<file path="src/rtl/instr_fetch_unit.sv">
// ---------------------------------------------------------------------------
// instr_fetch_unit
//
// Purpose:
//   Instruction fetch stage. Holds a 24-bit byte-address fetch PC that drives
//   the instruction ROM directly, registers the returned 32-bit word together
//   with its address, and offers it to decode over a valid/ready handshake.
//   Redirects (branches/jumps) flush the registered instruction and restart
//   fetching at a new address. A misaligned redirect target is fatal: the
//   unit parks in a trap state until reset.
//
// Parameters:
//   RESET_VECTOR      first byte address fetched after reset (bits [1:0]
//                     are ignored and treated as zero)
//
// Ports:
//   clk_in            single clock, rising edge
//   rst_n_in          asynchronous active-low reset
//   rom_addr_out[23:0]  byte address presented to the instruction ROM
//   rom_data_in[31:0]   combinational ROM word for rom_addr_out
//   instr_out[31:0]     registered instruction offered to decode
//   pc_out[23:0]        byte address of instr_out
//   valid_out           instr_out/pc_out hold a live instruction
//   ready_in            decode accepts this cycle
//   redirect_in         branch/jump taken
//   redirect_addr_in[23:0]  new fetch byte address
//   misalign_out        high while parked in the trap state
//   fetch_cnt_out[31:0] completed handshakes (only with FETCH_PERF_CNT_EN)
//
// Configuration:
//   FETCH_PERF_CNT_EN   when defined, adds fetch_cnt_out and its counter.
// ---------------------------------------------------------------------------
module instr_fetch_unit #(
    parameter logic [23:0] RESET_VECTOR = 24'h000000
) (
    input  logic        clk_in,
    input  logic        rst_n_in,
    output logic [23:0] rom_addr_out,
    input  logic [31:0] rom_data_in,
    output logic [31:0] instr_out,
    output logic [23:0] pc_out,
    output logic        valid_out,
    input  logic        ready_in,
    input  logic        redirect_in,
    input  logic [23:0] redirect_addr_in,
    output logic        misalign_out
`ifdef FETCH_PERF_CNT_EN
    ,
    output logic [31:0] fetch_cnt_out
`endif
);

    typedef enum logic [1:0] {
        BOOT = 2'd0,
        RUN  = 2'd1,
        TRAP = 2'd2
    } state_t;

    // Low two bits of the reset vector are forced to zero so the first
    // fetch is always word aligned.
    localparam logic [23:0] BOOT_PC = {RESET_VECTOR[23:2], 2'b00};

    state_t      state;
    logic [23:0] fetch_pc;

    assign rom_addr_out = fetch_pc;

    // Main FSM. All outputs are registered here. Priority in RUN is
    // redirect > load > stall; a redirect never loads in the same cycle,
    // so the first instruction from the new target becomes valid one edge
    // after the redirect edge. Wrap of fetch_pc at 2^24 falls out of the
    // 24-bit adder and is intentionally silent.
    always_ff @(posedge clk_in or negedge rst_n_in) begin
        if (!rst_n_in) begin
            state        <= BOOT;
            fetch_pc     <= BOOT_PC;
            instr_out    <= 32'h0;
            pc_out       <= 24'h0;
            valid_out    <= 1'b0;
            misalign_out <= 1'b0;
        end else begin
            case (state)
                BOOT: begin
                    // One idle cycle after reset; redirects are ignored here.
                    state <= RUN;
                end

                RUN: begin
                    if (redirect_in) begin
                        valid_out <= 1'b0;
                        fetch_pc  <= redirect_addr_in;
                        if (redirect_addr_in[1:0] != 2'b00) begin
                            misalign_out <= 1'b1;
                            state        <= TRAP;
                        end
                    end else if (!valid_out || ready_in) begin
                        instr_out <= rom_data_in;
                        pc_out    <= fetch_pc;
                        valid_out <= 1'b1;
                        fetch_pc  <= fetch_pc + 24'd4;
                    end
                end

                TRAP: begin
                    // Terminal until reset: nothing loads, redirects ignored.
                    valid_out    <= 1'b0;
                    misalign_out <= 1'b1;
                end

                default: begin
                    state     <= TRAP;
                    valid_out <= 1'b0;
                end
            endcase
        end
    end

`ifdef FETCH_PERF_CNT_EN
    logic handshake;

    // A handshake completes on any RUN edge with valid and ready high,
    // including the edge that also carries a redirect.
    assign handshake = (state == RUN) && valid_out && ready_in;

    // Free-running handshake counter, wraps naturally at 2^32.
    always_ff @(posedge clk_in or negedge rst_n_in) begin
        if (!rst_n_in) begin
            fetch_cnt_out <= 32'h0;
        end else if (handshake) begin
            fetch_cnt_out <= fetch_cnt_out + 32'd1;
        end
    end
`endif

endmodule

</file>
<file path="config.mk">
export PLATFORM = asap7
export DESIGN_NAME = instr_fetch_unit
export DESIGN_NICKNAME = d
export VERILOG_FILES = /design/src/rtl/instr_fetch_unit.sv
export SDC_FILE = /design/constraint.sdc
export NUM_CORES = 1
export LEC_CHECK = 0
export BUFFER_PORTS_ARGS = -buffer_cell BUFx4_ASAP7_75t_R
export CELL_PAD_IN_SITES_DETAIL_PLACEMENT = 0
export CELL_PAD_IN_SITES_GLOBAL_PLACEMENT = 1
export CORE_MARGIN = 3
export CORE_UTILIZATION = 45
export CORNER = BC
export CTS_CLUSTER_DIAMETER = 20
export DETAILED_ROUTE_END_ITERATION = 8
export PLACE_DENSITY = 0.9
export SYNTH_ARGS = -nofsm -noshare
export SYNTH_HDL_FRONTEND = slang
export SYNTH_SLANG_ARGS = --single-unit
export TNS_END_PERCENT = 50
</file>
<file path="constraint.sdc">
# times in ps, capacitances in fF
create_clock -name clk_in -period 510 [get_ports clk_in]
set_input_delay 25.5 -clock clk_in [delete_from_list [all_inputs] [get_ports clk_in]]
set_output_delay 25.5 -clock clk_in [all_outputs]
set_load 1 [all_outputs]
</file>
== After elaboration in Yosys (flattened, before gate mapping) ==
Index checks and enable logic that the tools add are counted.
Word-level totals
  output and inout bits: 82
  bits in registers: 84
  bits of input ports: 60
Operators by class
  muxes and demuxes: 11
  equal/unequal tests: 5
  reduce and logical (&&, ||, !) cells: 11
  bitwise operators: 3
  $add $sub $neg: 1
Operators by type and width (count)
  24-bit 2-to-1 mux: 2
  24-bit by 3-bit adder with 24-bit output, second input constant: 1
  3-bit AND reduction: 3
  2-bit case mux with 3 select lines: 1
  2-bit nonzero test: 3
  1-bit 2-to-1 mux: 4
  2-bit 2-to-1 mux: 2
  2-bit inequality test, second input constant: 2
  1-bit case mux with 2 select lines: 2
  2-bit AND reduction: 2
  3-bit inequality test, second input constant: 1
  1-bit inverter: 3
  2-bit by 1-bit == test with 1-bit output, second input constant: 1
  2-bit == test, second input constant: 1
  2-bit zero test: 1
  1-bit zero test: 1
  1-bit logical OR: 1

== Longest topological paths before layout ==
Gate-level depths: netlist (run 1).
  depth in word-level cells: 5
  gate-level depth with buffers: 6
  gate-level depth less buffers: 4

== Least setup slack after synthesis (run 1) ==
OpenSTA, ideal clock, no wires.
  path type: reg2reg
  from: reg state[1]
  to: reg fetch_pc[14] (netlist: rom_addr_out[14])
  data required time: 494.8 ps
  buffers on the path: 2
  cell stages (with the launch flop): 7
  clock period less this slack: 196.7 ps
  data arrival time: 181.5 ps
  path slack: 313.3 ps
  cells stage by stage: DFFASRHQNx1 INVx1 BUFx2 OR3x1 BUFx2 OA211x2 AOI21x1
Between the ends
  longest elaborated chain between the ends: 2
RTL lines
  start, declared: RTL line 63  | state_t state;
  start signal, assigned: RTL line 75  | state <= BOOT;
  start signal, assigned: RTL line 85  | state <= RUN;
  start signal, assigned: RTL line 94  | state <= TRAP;
  2-bit by 1-bit == test with 1-bit output: RTL line 82  | case (state)
  2-bit AND reduction (no source line)
  end signal, assigned: RTL line 91  | fetch_pc <= redirect_addr_in;
  end signal, assigned: RTL line 100  | fetch_pc <= fetch_pc + 24'd4;
  end, declared: RTL line 64  | logic [23:0] fetch_pc;
No other way between the ends.
A chain may end at the register's enable or synchronous reset.

== Final worst setup path (run 1) ==
  from: reg state[0]
  to: reg instr_out[24]
Between the ends
  longest elaborated chain between the ends: 2
RTL lines
  2-bit by 1-bit == test with 1-bit output: RTL line 82
  3-bit AND reduction (no source line)
  end signal, assigned: RTL line 97  | instr_out <= rom_data_in;
  end, declared: RTL line 40  | output logic [31:0] instr_out,
No other way between the ends.

==> flow_metrics.env, run 1 <==
export IMPL_insertion_delay_ps=48
export IMPL_synth_area_leaders="DFFASRHQNx1 50%, INVx1 6.2%, AO21x1 5.8%"
export IMPL_track_usage_pct=6.529
export IMPL_synth_seq_cells=84
export IMPL_coreArea_um2=133.5
export IMPL_yosysMostFrequentCell="INVx1"
export IMPL_worst_setup_hold_path_clk_slew_ps=20
export IMPL_critPathLaunchType="register"
export IMPL_cts_htree_levels=3
export IMPL_pwr_density_cell_nw_per_um2=14170
export IMPL_dr_pass1_iters=4
export IMPL_setup_tns_final_ps=0
export IMPL_fin_crit_ps=310.1
export IMPL_relSlewSlack_pct=39.19
export IMPL_yosysTopAreaCellShare_pct=50.47
export IMPL_rsz0062_at_grt="no"
export IMPL_p_clk_share_pct=14.2
export IMPL_synth_common_cells="90 x INVx1, 84 x DFFASRHQNx1, 42 x AO21x1"
export IMPL_crit_chain="INVx1 > AND4x2 > BUFx3 > AND2x2 > AO21x1"
export IMPL_synth_main_ff_cell="DFFASRHQNx1"
export IMPL_cp_startpoint="state[0]"
export IMPL_worstSetupEndpoint="instr_out[24]"
export IMPL_drc=0
export IMPL_power_leakage_nw=41.88
export IMPL_dieArea_um2=318.3
export IMPL_slew_violations=0
export IMPL_cts_buffers=9
export IMPL_r2r_end="instr_out[24]"
export IMPL_grt_pass1_vias=4595
export IMPL_portBuffers=141
export IMPL_grt_overflow=0
export IMPL_worst_pin_slew_ps=194.6
export IMPL_total_power_w=0.001188
export IMPL_wl_mm=1.746
export IMPL_placed_area_um2=81.24
export IMPL_grt_start_max_net_pins=85
export IMPL_gp_congestion=0.5629
export IMPL_clock_sinks=84
export IMPL_rows=42
export IMPL_min_path_type="input port to asynchronous set/reset pin"
export IMPL_drtIter0Drc=63
export IMPL_cts_buffer_depth=2
export IMPL_combPwrFrac_pct=44.5
export IMPL_critPathKind="register to register"
export IMPL_critPathMaxFanout=57
export IMPL_cts_tree="done"
export IMPL_finalSetupViolations=0
export IMPL_yosysTopAreaCell="DFFASRHQNx1"
export IMPL_hold_buffers=10
export IMPL_drive_gt1_share_pct=38.78
export IMPL_hpwl_mm=1.354
export IMPL_finalHoldWorstSlack_ps=-3.098
export IMPL_violations="hold timing"
export IMPL_fin_worst_skew_ps=3.011
export IMPL_cts_setup_buffers=0
export IMPL_synth_area_um2=63.09
export IMPL_max_freq_mhz=3224
export IMPL_synth_cells=452
export IMPL_power_switching_w=0.0003852
export IMPL_slowest_stage="DFFASRHQNx1"
export IMPL_r2r_start="state[0]"
export IMPL_synth_warning_count=1
export IMPL_post_drt_via_cell_ratio=6.612
export IMPL_timing_final_hold_violations=8
export IMPL_fin_cells=757
export IMPL_wl_per_cell_um=2.306
export IMPL_die_w_um=17.84
export IMPL_vdd_ir_drop_worst_v=0.004510
export IMPL_ff2ff_path_depth=5
export IMPL_grt_pass1_wl_mm=2.639
export IMPL_swShare_pct=32.42
export IMPL_critPathCaptureType="register"
export IMPL_die_height_um=17.84
export IMPL_ys_seq_area_share_pct=50.47
export IMPL_yosysUniqueCellTypes=32
export IMPL_synthArstFlopShare_pct=100.0
export IMPL_antenna_left=0
export IMPL_cts_root_buf="BUFx4"
export IMPL_intPower_w=0.0008029
export IMPL_initial_utilization_pct=47.26
export IMPL_maxCapViolCount=0
export IMPL_ctsResizeCount=0
export IMPL_stdcell_area_um2=83.84
export IMPL_crit_required_ps=544
export IMPL_status="complete, but fails checks"
export IMPL_num_io_pins=142
export IMPL_syn_area_per_cell_um2=0.1396
export IMPL_cpPeakStageDelay_ps=75
export IMPL_vias=5005
export IMPL_min_period_over_period_pct=60.81
export IMPL_r2r_slack_ps=200
export IMPL_fin_nets=728
export IMPL_dp_cells=731
export IMPL_areaGrowthSynthToFinish_pct=32.89
export IMPL_num_antenna_cells=0
export IMPL_seq_power_share_pct=41.3
export IMPL_crit_arrival_ps=345
==> per-layer routing <==
metal,global-route usage [%],up-vias,routed length (um)
M7,0,-,0
M6,0,0,0
M5,2.727,0,97
M4,4.239,67,304
M3,10.93,399,698
M2,14.53,2711,645
M1,-,1828,-
==> sequential cells by signal, summed over array words and instances (netlist names) <==
signal / flops
pc_out: 24
rom_addr_out: 24
valid_out: 1
instr_out: 32
misalign_out: 1
state: 2
==> cell type report <==
cell class | instances | area (um^2)
Multi-Input combinational cell | 246 | 24.80
Timing Repair Buffer | 152 | 15.21
Fill cell | 728 | 49.66
Clock buffer | 12 | 1.502
Tie cell | 84 | 3.674
Clock inverter | 4 | 0.3645
Tap cell | 84 | 2.449
Inverter | 91 | 3.995
Sequential cell | 84 | 31.84
==> stage by stage <==
step	utilization, %	worst slack (ps)
final	62.80	199.9
after global routing	62.80	193.6
after CTS	62.80	212.3
after detailed placement	60.86	206.1
after global placement	60.86	207.9
after floorplan	-	313.3
==> worst max-delay path, delay by kind of cell, from the launching register on <==
family | cells | cell delay, ps
AND/OR/NAND/NOR | 2 | 92
buffers and inverters | 2 | 77
flip-flops | 1 | 75
AO/OA/AOI/OAI | 1 | 12
==> power groups by stage <==
stage               registers (W)  logic [W]  clock network [W]
floorplan                0.000475   0.000296                  0
finish                   0.000491   0.000529           0.000169
CTS                      0.000491   0.000540           0.000171
global placement         0.000496   0.000531                  0
global route             0.000497   0.000561           0.000178
detailed placement       0.000499   0.000536                  0
==> placed cells by master (no fill, tap or decap), types with 10 or more instances in the layout <==
master         n
BUFx2         10
AO21x1        42
TIEHIx1       84
OA211x2       14
NAND2x1       29
DFFASRHQNx1   84
OA21x2        29
BUFx4        150
OAI21x1       12
AND2x2        37
OR3x1         12
INVx1         90
OR4x1         17
==> logic make-up (layout without fill, tap and decap cells) <==
| kind of cell | count (synthesis) | count (layout) | share of synthesized area [%] |
|---|---|---|---|
| buffers and inverters | 121 | 259 | 10.17 |
| other | 1 | 84 | 0.06933 |
| AO/OA/AOI/OAI | 119 | 119 | 20.18 |
| flip-flops | 84 | 84 | 50.47 |
| AND/OR/NAND/NOR | 127 | 127 | 19.11 |
==> how the worst min path moves through the flow <==
stage / slack (ps) / startpoint / end / depth (start not counted)
final: -3 / rst_n_in / instr_out[22] / 1
after floorplan: 9 / rst_n_in / instr_out[0] / 0
after global placement: 37 / misalign_out / misalign_out / 1
after detailed placement: 38 / misalign_out / misalign_out / 1
after CTS: 3 / redirect_addr_in[16] / rom_addr_out[16] / 4
after global routing: 1 / rst_n_in / instr_out[25] / 1
No activity file was read; power rests on OpenSTA's default activity.
==> run 2: changes to the inputs <==
--- a/config.mk
+++ b/config.mk
@@ -9,11 +9,11 @@
 export CELL_PAD_IN_SITES_DETAIL_PLACEMENT = 0
 export CELL_PAD_IN_SITES_GLOBAL_PLACEMENT = 1
 export CORE_MARGIN = 3
-export CORE_UTILIZATION = 45
+export CORE_UTILIZATION = 37
 export CORNER = BC
 export CTS_CLUSTER_DIAMETER = 20
 export DETAILED_ROUTE_END_ITERATION = 8
-export PLACE_DENSITY = 0.9
+export PLACE_DENSITY = 0.79
 export SYNTH_ARGS = -nofsm -noshare
 export SYNTH_HDL_FRONTEND = slang
 export SYNTH_SLANG_ARGS = --single-unit
==> constraint.sdc (replaced) <==
# times in ps, capacitances in fF
create_clock -name clk_in -period 280 [get_ports clk_in]
set_input_delay 14 -clock clk_in [delete_from_list [all_inputs] [get_ports clk_in]]
set_output_delay 14 -clock clk_in [all_outputs]
set_load 1 [all_outputs]
==> run 2 against run 1 <==
  * First-iteration DRC count increased by 94%
  * The run now ends clean
  * Total power grew 84%
  * Critical path type unchanged
  * Via count up 3.4%
  * Global-route usage shrank 0.48 points
==> flow_metrics.env, run 2 (same netlist as run 1, synthesis figures left out) <==
export IMPL_die_w_um=19.06
export IMPL_dp_worst_setup_slack_ps=69.32
export IMPL_setup_slack_ps=64.51
export IMPL_fin_crit_ps=215.5
export IMPL_fin_nets=787
export IMPL_dieArea_um2=363.2
export IMPL_cts_buffer_depth=2
export IMPL_track_usage_pct=6.047
export IMPL_maxCapViolCount=0
export IMPL_die_height_um=19.06
export IMPL_vias=5177
export IMPL_grt_overflow=0
export IMPL_rsz0062_at_grt="no"
export IMPL_grt_start_max_net_pins=85
export IMPL_slew_violations=0
export IMPL_post_drt_via_cell_ratio=6.268
export IMPL_finalSetupViolations=0
export IMPL_mostFrequentLayoutCells="150 x BUFx4, 90 x INVx1, 84 x DFFASRHQNx1, 84 x TIEHIx1, 66 x BUFx2"
export IMPL_drtIter0Drc=122
export IMPL_coreArea_um2=165.1
export IMPL_max_freq_mhz=4640
export IMPL_status="finished, final reports clean"
export IMPL_cts_buffers=9
export IMPL_pwr_density_cell_nw_per_um2=24700
export IMPL_m2Wirelength_um=710
export IMPL_routed_wl_m4_um=264
export IMPL_crit_required_ps=313
export IMPL_setup_tns_final_ps=0
export IMPL_relSlewSlack_pct=29.89
export IMPL_insertion_delay_ps=48
export IMPL_final_core_util_pct=53.63
export IMPL_hpwl_mm=1.395
export IMPL_cts_tree="done"
export IMPL_worst_pin_slew_ps=224.4
export IMPL_cts_htree_levels=3
export IMPL_clock_sinks=84
export IMPL_top_register="instr_out"
export IMPL_grt_pass1_wl_mm=2.779
export IMPL_final_common_cell="BUFx4"
export IMPL_initial_utilization_pct=38.20
export IMPL_grt_pass1_vias=4848
export IMPL_portBuffers=141
export IMPL_crit_chain="OR4x1 > OR5x1 > OR4x1 > AOI22x1"
export IMPL_drc=0
export IMPL_critPathKind="register to register"
export IMPL_ctsResizeCount=0
export IMPL_fin_worst_skew_ps=2.986
export IMPL_critPathLaunchType="register"
export IMPL_min_path_type="input port to asynchronous set/reset pin"
export IMPL_worst_setup_hold_path_clk_slew_ps=19
export IMPL_gp_congestion=0.5565
export IMPL_wl_mm=1.845
export IMPL_cts_root_buf="BUFx4"
export IMPL_largest_register_ffs=32
export IMPL_rows=47
export IMPL_vdd_ir_drop_worst_v=0.004635
export IMPL_final_fill_count=840
export IMPL_antenna_left=0
export IMPL_num_antenna_cells=0
export IMPL_cts_setup_buffers=0
export IMPL_critPathCaptureType="register"
export IMPL_min_period_over_period_pct=76.96
export IMPL_critPathMaxFanout=9
export IMPL_slowest_stage="DFFASRHQNx1"
export IMPL_num_io_pins=142
export IMPL_wl_m3_um=777
export IMPL_crit_arrival_ps=249
export IMPL_drive_gt1_share_pct=43.72
export IMPL_r2r_slack_ps=65
export IMPL_power_leakage_nw=44.91
export IMPL_cp_common_cell="OR4x1"
export IMPL_cpPeakStageDelay_ps=64
export IMPL_wl_per_cell_um=2.234
export IMPL_total_power_w=0.002188
export IMPL_timing_final_hold_violations=0
export IMPL_areaGrowthSynthToFinish_pct=40.40
export IMPL_dr_pass1_iters=4
export IMPL_hold_buffers=63
## run 2: changes by cell type in the layout (fill, tap and decap cells not counted)
cell    before  now
INVx4        1    0
BUFx6f       0    1
BUFx12       1    2
INVx5        2    1
BUFx2       10   66
BUFx3        1    5
BUFx8        2    1
## run 2: critical path, delay by kind of cell, from the launching register on
family           cells  cell delay, ps
AND/OR/NAND/NOR      3             124
AO/OA/AOI/OAI        1              11
flip-flops           1              64
## run 2: layout make-up
cell class | instances | area [um^2] | area share [%]
Inverter | 91 | 3.995 | 4.510
Tap cell | 94 | 2.741 | 3.095
Tie cell | 84 | 3.674 | 4.148
Sequential cell | 84 | 31.84 | 35.95
Clock buffer | 14 | 1.706 | 1.926
Timing Repair Buffer | 211 | 19.64 | 22.17
Multi-Input combinational cell | 246 | 24.80 | 28.00
Clock inverter | 2 | 0.1750 | 0.1975
## run 2: path summary, 6_finish.rpt
check                                         start               end  cells past startpoint
worst max-delay path                rom_addr_out[6]  rom_addr_out[23]                      4
worst min-delay path                       rst_n_in     instr_out[25]                      3
worst max register to register      rom_addr_out[6]  rom_addr_out[23]                      4
worst min register to register         misalign_out      misalign_out                      1
max in group asynchronous                  rst_n_in         pc_out[3]                      3
min in group clk_in             redirect_addr_in[0]   rom_addr_out[0]                      4
## run 2: stage by stage
stage | hold WS [ps] | instance area, um^2 | cells
floorplan | -2.904 | 66.72 | 535
global placement | 35.05 | 82.03 | 746
detailed placement | 35.47 | 82.03 | 746
CTS | 2.155 | 88.50 | 825
global route | 1.408 | 88.57 | 826
finish | 3.644 | 88.57 | 826
## run 2: routing by layer
| layer | vias to the layer above | track usage, % | share of wire [%] |
|---|---|---|---|
| M2 | 2806 | 13.38 | 38 |
| M4 | 69 | 3.796 | 14 |
| M1 | 1946 | - | - |
| M5 | 0 | 2.299 | 5.0 |
| M3 | 356 | 10.41 | 42 |
| M7 | - | 0 | 0 |
| M6 | 0 | 0 | 0 |
## run 2: power by group
part | switching, W | internal, W
Sequential | 0.000146 | 0.000743
Clock | 0.000157 | 0.000154
Combinational | 0.000394 | 0.000593
Total | 0.000698 | 0.00149
==> run 3: changes to the inputs <==
--- a/config.mk
+++ b/config.mk
@@ -9,11 +9,11 @@
 export CELL_PAD_IN_SITES_DETAIL_PLACEMENT = 0
 export CELL_PAD_IN_SITES_GLOBAL_PLACEMENT = 1
 export CORE_MARGIN = 3
-export CORE_UTILIZATION = 37
+export CORE_UTILIZATION = 42
 export CORNER = BC
 export CTS_CLUSTER_DIAMETER = 20
 export DETAILED_ROUTE_END_ITERATION = 8
-export PLACE_DENSITY = 0.79
+export PLACE_DENSITY = 0.85
 export SYNTH_ARGS = -nofsm -noshare
 export SYNTH_HDL_FRONTEND = slang
 export SYNTH_SLANG_ARGS = --single-unit
==> constraint.sdc (replaced) <==
# times in ps, capacitances in fF
create_clock -name clk_in -period 230 [get_ports clk_in]
set_input_delay 11.5 -clock clk_in [delete_from_list [all_inputs] [get_ports clk_in]]
set_output_delay 11.5 -clock clk_in [all_outputs]
set_load 1 [all_outputs]
==> run 3 against run 2 <==
  * The flow now finishes with violations (hold timing)
  * Critical path depth increased by 1
  * Clock power increased by 2%
  * Non-clock buffer count increased by 11
  * Design area increased by 0.46%
  * Utilization increased by 7.7 points
  * Cell count increased by 0.48%
  * Clock-buffer cell count unchanged
  * Largest power group unchanged
  * Highest routed layer unchanged
==> flow_metrics.env, run 3 (same netlist as run 1, synthesis figures left out) <==
export IMPL_status="complete, but fails checks"
export IMPL_violations="hold timing"
export IMPL_crit_chain="INVx1 > AND4x2 > BUFx3 > AND2x2 > AO21x1"
export IMPL_areaGrowthSynthToFinish_pct=41.04
export IMPL_power_leakage_nw=45.34
export IMPL_r2r_slack_ps=21
export IMPL_cp_num_cells=5
export IMPL_initial_utilization_pct=43.51
export IMPL_cp_top_family="flip-flops"
export IMPL_insertion_delay_ps=47
export IMPL_cts_htree_levels=3
export IMPL_ctsResizeCount=0
export IMPL_worst_setup_hold_path_clk_slew_ps=18
export IMPL_r2r_end="instr_out[8]"
export IMPL_finalSetupViolations=0
export IMPL_dieArea_um2=333.2
export IMPL_die_w_um=18.26
export IMPL_largest_register_ffs=32
export IMPL_hpwl_mm=1.363
export IMPL_critPathLaunchType="register"
export IMPL_finalHoldWorstSlack_ps=-12.84
export IMPL_relSlewSlack_pct=37.53
export IMPL_clock_sinks=84
export IMPL_timing_final_hold_violations=8
export IMPL_critPathMaxFanout=26
export IMPL_dr_pass1_iters=4
export IMPL_critPathKind="register to register"
export IMPL_routed_wl_m4_um=279
export IMPL_post_drt_via_cell_ratio=6.165
export IMPL_hold_buffers=63
export IMPL_wl_mm=1.744
export IMPL_drtIter0Drc=132
export IMPL_drc=0
export IMPL_min_path_type="input port to asynchronous set/reset pin"
export IMPL_cts_buffer_depth=2
export IMPL_track_usage_pct=6.235
export IMPL_ff2ff_path_depth=5
export IMPL_grt_pass1_vias=4720
export IMPL_vdd_ir_drop_worst_v=0.005989
export IMPL_fin_worst_skew_ps=2.558
export IMPL_cpPeakStageDelay_ps=61
export IMPL_grt_overflow=0
export IMPL_final_core_util_pct=61.37
export IMPL_setup_tns_final_ps=0
export IMPL_portBuffers=141
export IMPL_num_io_pins=142
export IMPL_min_period_over_period_pct=90.74
export IMPL_worstSetupEndpoint="instr_out[8]"
export IMPL_top_register="instr_out"
export IMPL_coreArea_um2=145.0
export IMPL_antenna_left=0
export IMPL_fin_nets=798
export IMPL_slew_violations=0
export IMPL_drive_gt1_share_pct=44.47
export IMPL_gp_congestion=0.5262
export IMPL_num_antenna_cells=0
export IMPL_wl_per_cell_um=2.101
export IMPL_cts_tree="done"
export IMPL_final_fill_count=761
export IMPL_wl_m3_um=718
export IMPL_crit_buf_inv=2
export IMPL_fin_crit_ps=208.7
export IMPL_rsz0062_at_grt="no"
export IMPL_mostFrequentLayoutCells="150 x BUFx4, 90 x INVx1, 84 x DFFASRHQNx1, 84 x TIEHIx1, 67 x BUFx2"
export IMPL_placed_area_um2=82.90
export IMPL_maxCapViolCount=0
export IMPL_die_height_um=18.26
export IMPL_slowest_stage="DFFASRHQNx1"
export IMPL_grt_start_max_net_pins=85
export IMPL_critPathCaptureType="register"
export IMPL_cts_buffers=9
export IMPL_max_freq_mhz=4792
export IMPL_stdcell_area_um2=88.98
export IMPL_vias=5117
export IMPL_worst_pin_slew_ps=199.9
export IMPL_crit_required_ps=264
export IMPL_final_common_cell="BUFx4"
export IMPL_rows=44
export IMPL_grt_pass1_wl_mm=2.672
export IMPL_total_power_w=0.002646
export IMPL_cp_startpoint="state[0]"
export IMPL_cts_root_buf="BUFx4"
export IMPL_crit_arrival_ps=242
export IMPL_r2r_start="state[0]"
export IMPL_m2Wirelength_um=654
export IMPL_cts_setup_buffers=0
export IMPL_pwr_density_cell_nw_per_um2=29740
==> run 3: cell count changes in the layout (fill, tap and decap cells not counted), sizes merged <==
cell	previous run	this run
BUF	225	236
INV	93	92
==> run 3: cell type report <==
class                      count  area (um^2)  share of cell area (%)
clock inverter                 1       0.1021                  0.1147
inverter                      91        3.995                   4.490
clock buffer                  14        1.385                   1.557
tie                           84        3.674                   4.129
multi-input combinational    246        24.80                   27.87
sequential                    84        31.84                   35.79
timing repair buffer         222        20.62                   23.17
tap                           88        2.566                   2.884
==> run 3: per-layer routing <==
| metal | track usage (%) | share of wire (%) | vias to the layer above |
|---|---|---|---|
| M3 | 10.66 | 41 | 365 |
| M7 | 0 | 0 | - |
| M5 | 2.511 | 5.2 | 0 |
| M6 | 0 | 0 | 0 |
| M1 | - | - | 1967 |
| M4 | 4.406 | 16 | 67 |
| M2 | 13.28 | 38 | 2718 |
==> run 3: worst register-to-register path, delay by kind of cell (launching register included) <==
family	cells	stage delay (ps)
AND/OR/NAND/NOR	2	66
AO/OA/AOI/OAI	1	12
buffers and inverters	2	57
flip-flops	1	61
==> run 3: worst min-delay path by stage <==
stage,from,end,slack (ps),cells past startpoint
4_1_cts,redirect_addr_in[5],rom_addr_out[5],2,5
6_report,rst_n_in,instr_out[23],-13,2
2_1_floorplan,rst_n_in,instr_out[0],-5,0
3_3_place_gp,redirect_addr_in[3],rom_addr_out[3],32,3
3_5_place_dp,redirect_addr_in[3],rom_addr_out[3],32,3
5_1_grt,rst_n_in,instr_out[25],0.7,2
==> run 3: stage by stage <==
stage          std cells  setup WS [ps]
5_1_grt              830          15.88
4_1_cts              830          25.59
3_3_place_gp         752          32.12
2_1_floorplan        535          33.31
6_report             830          21.31
3_5_place_dp         752          28.93
==> run 3: power breakdown <==
| part | switching [W] | internal, W | total [W] |
|---|---|---|---|
| Clock | 0.000179 | 0.000139 | 0.000317 |
| Combinational | 0.000537 | 0.000758 | 0.00129 |
| Sequential | 0.000130 | 0.000905 | 0.00103 |
| Total | 0.000845 | 0.00180 | 0.00265 |
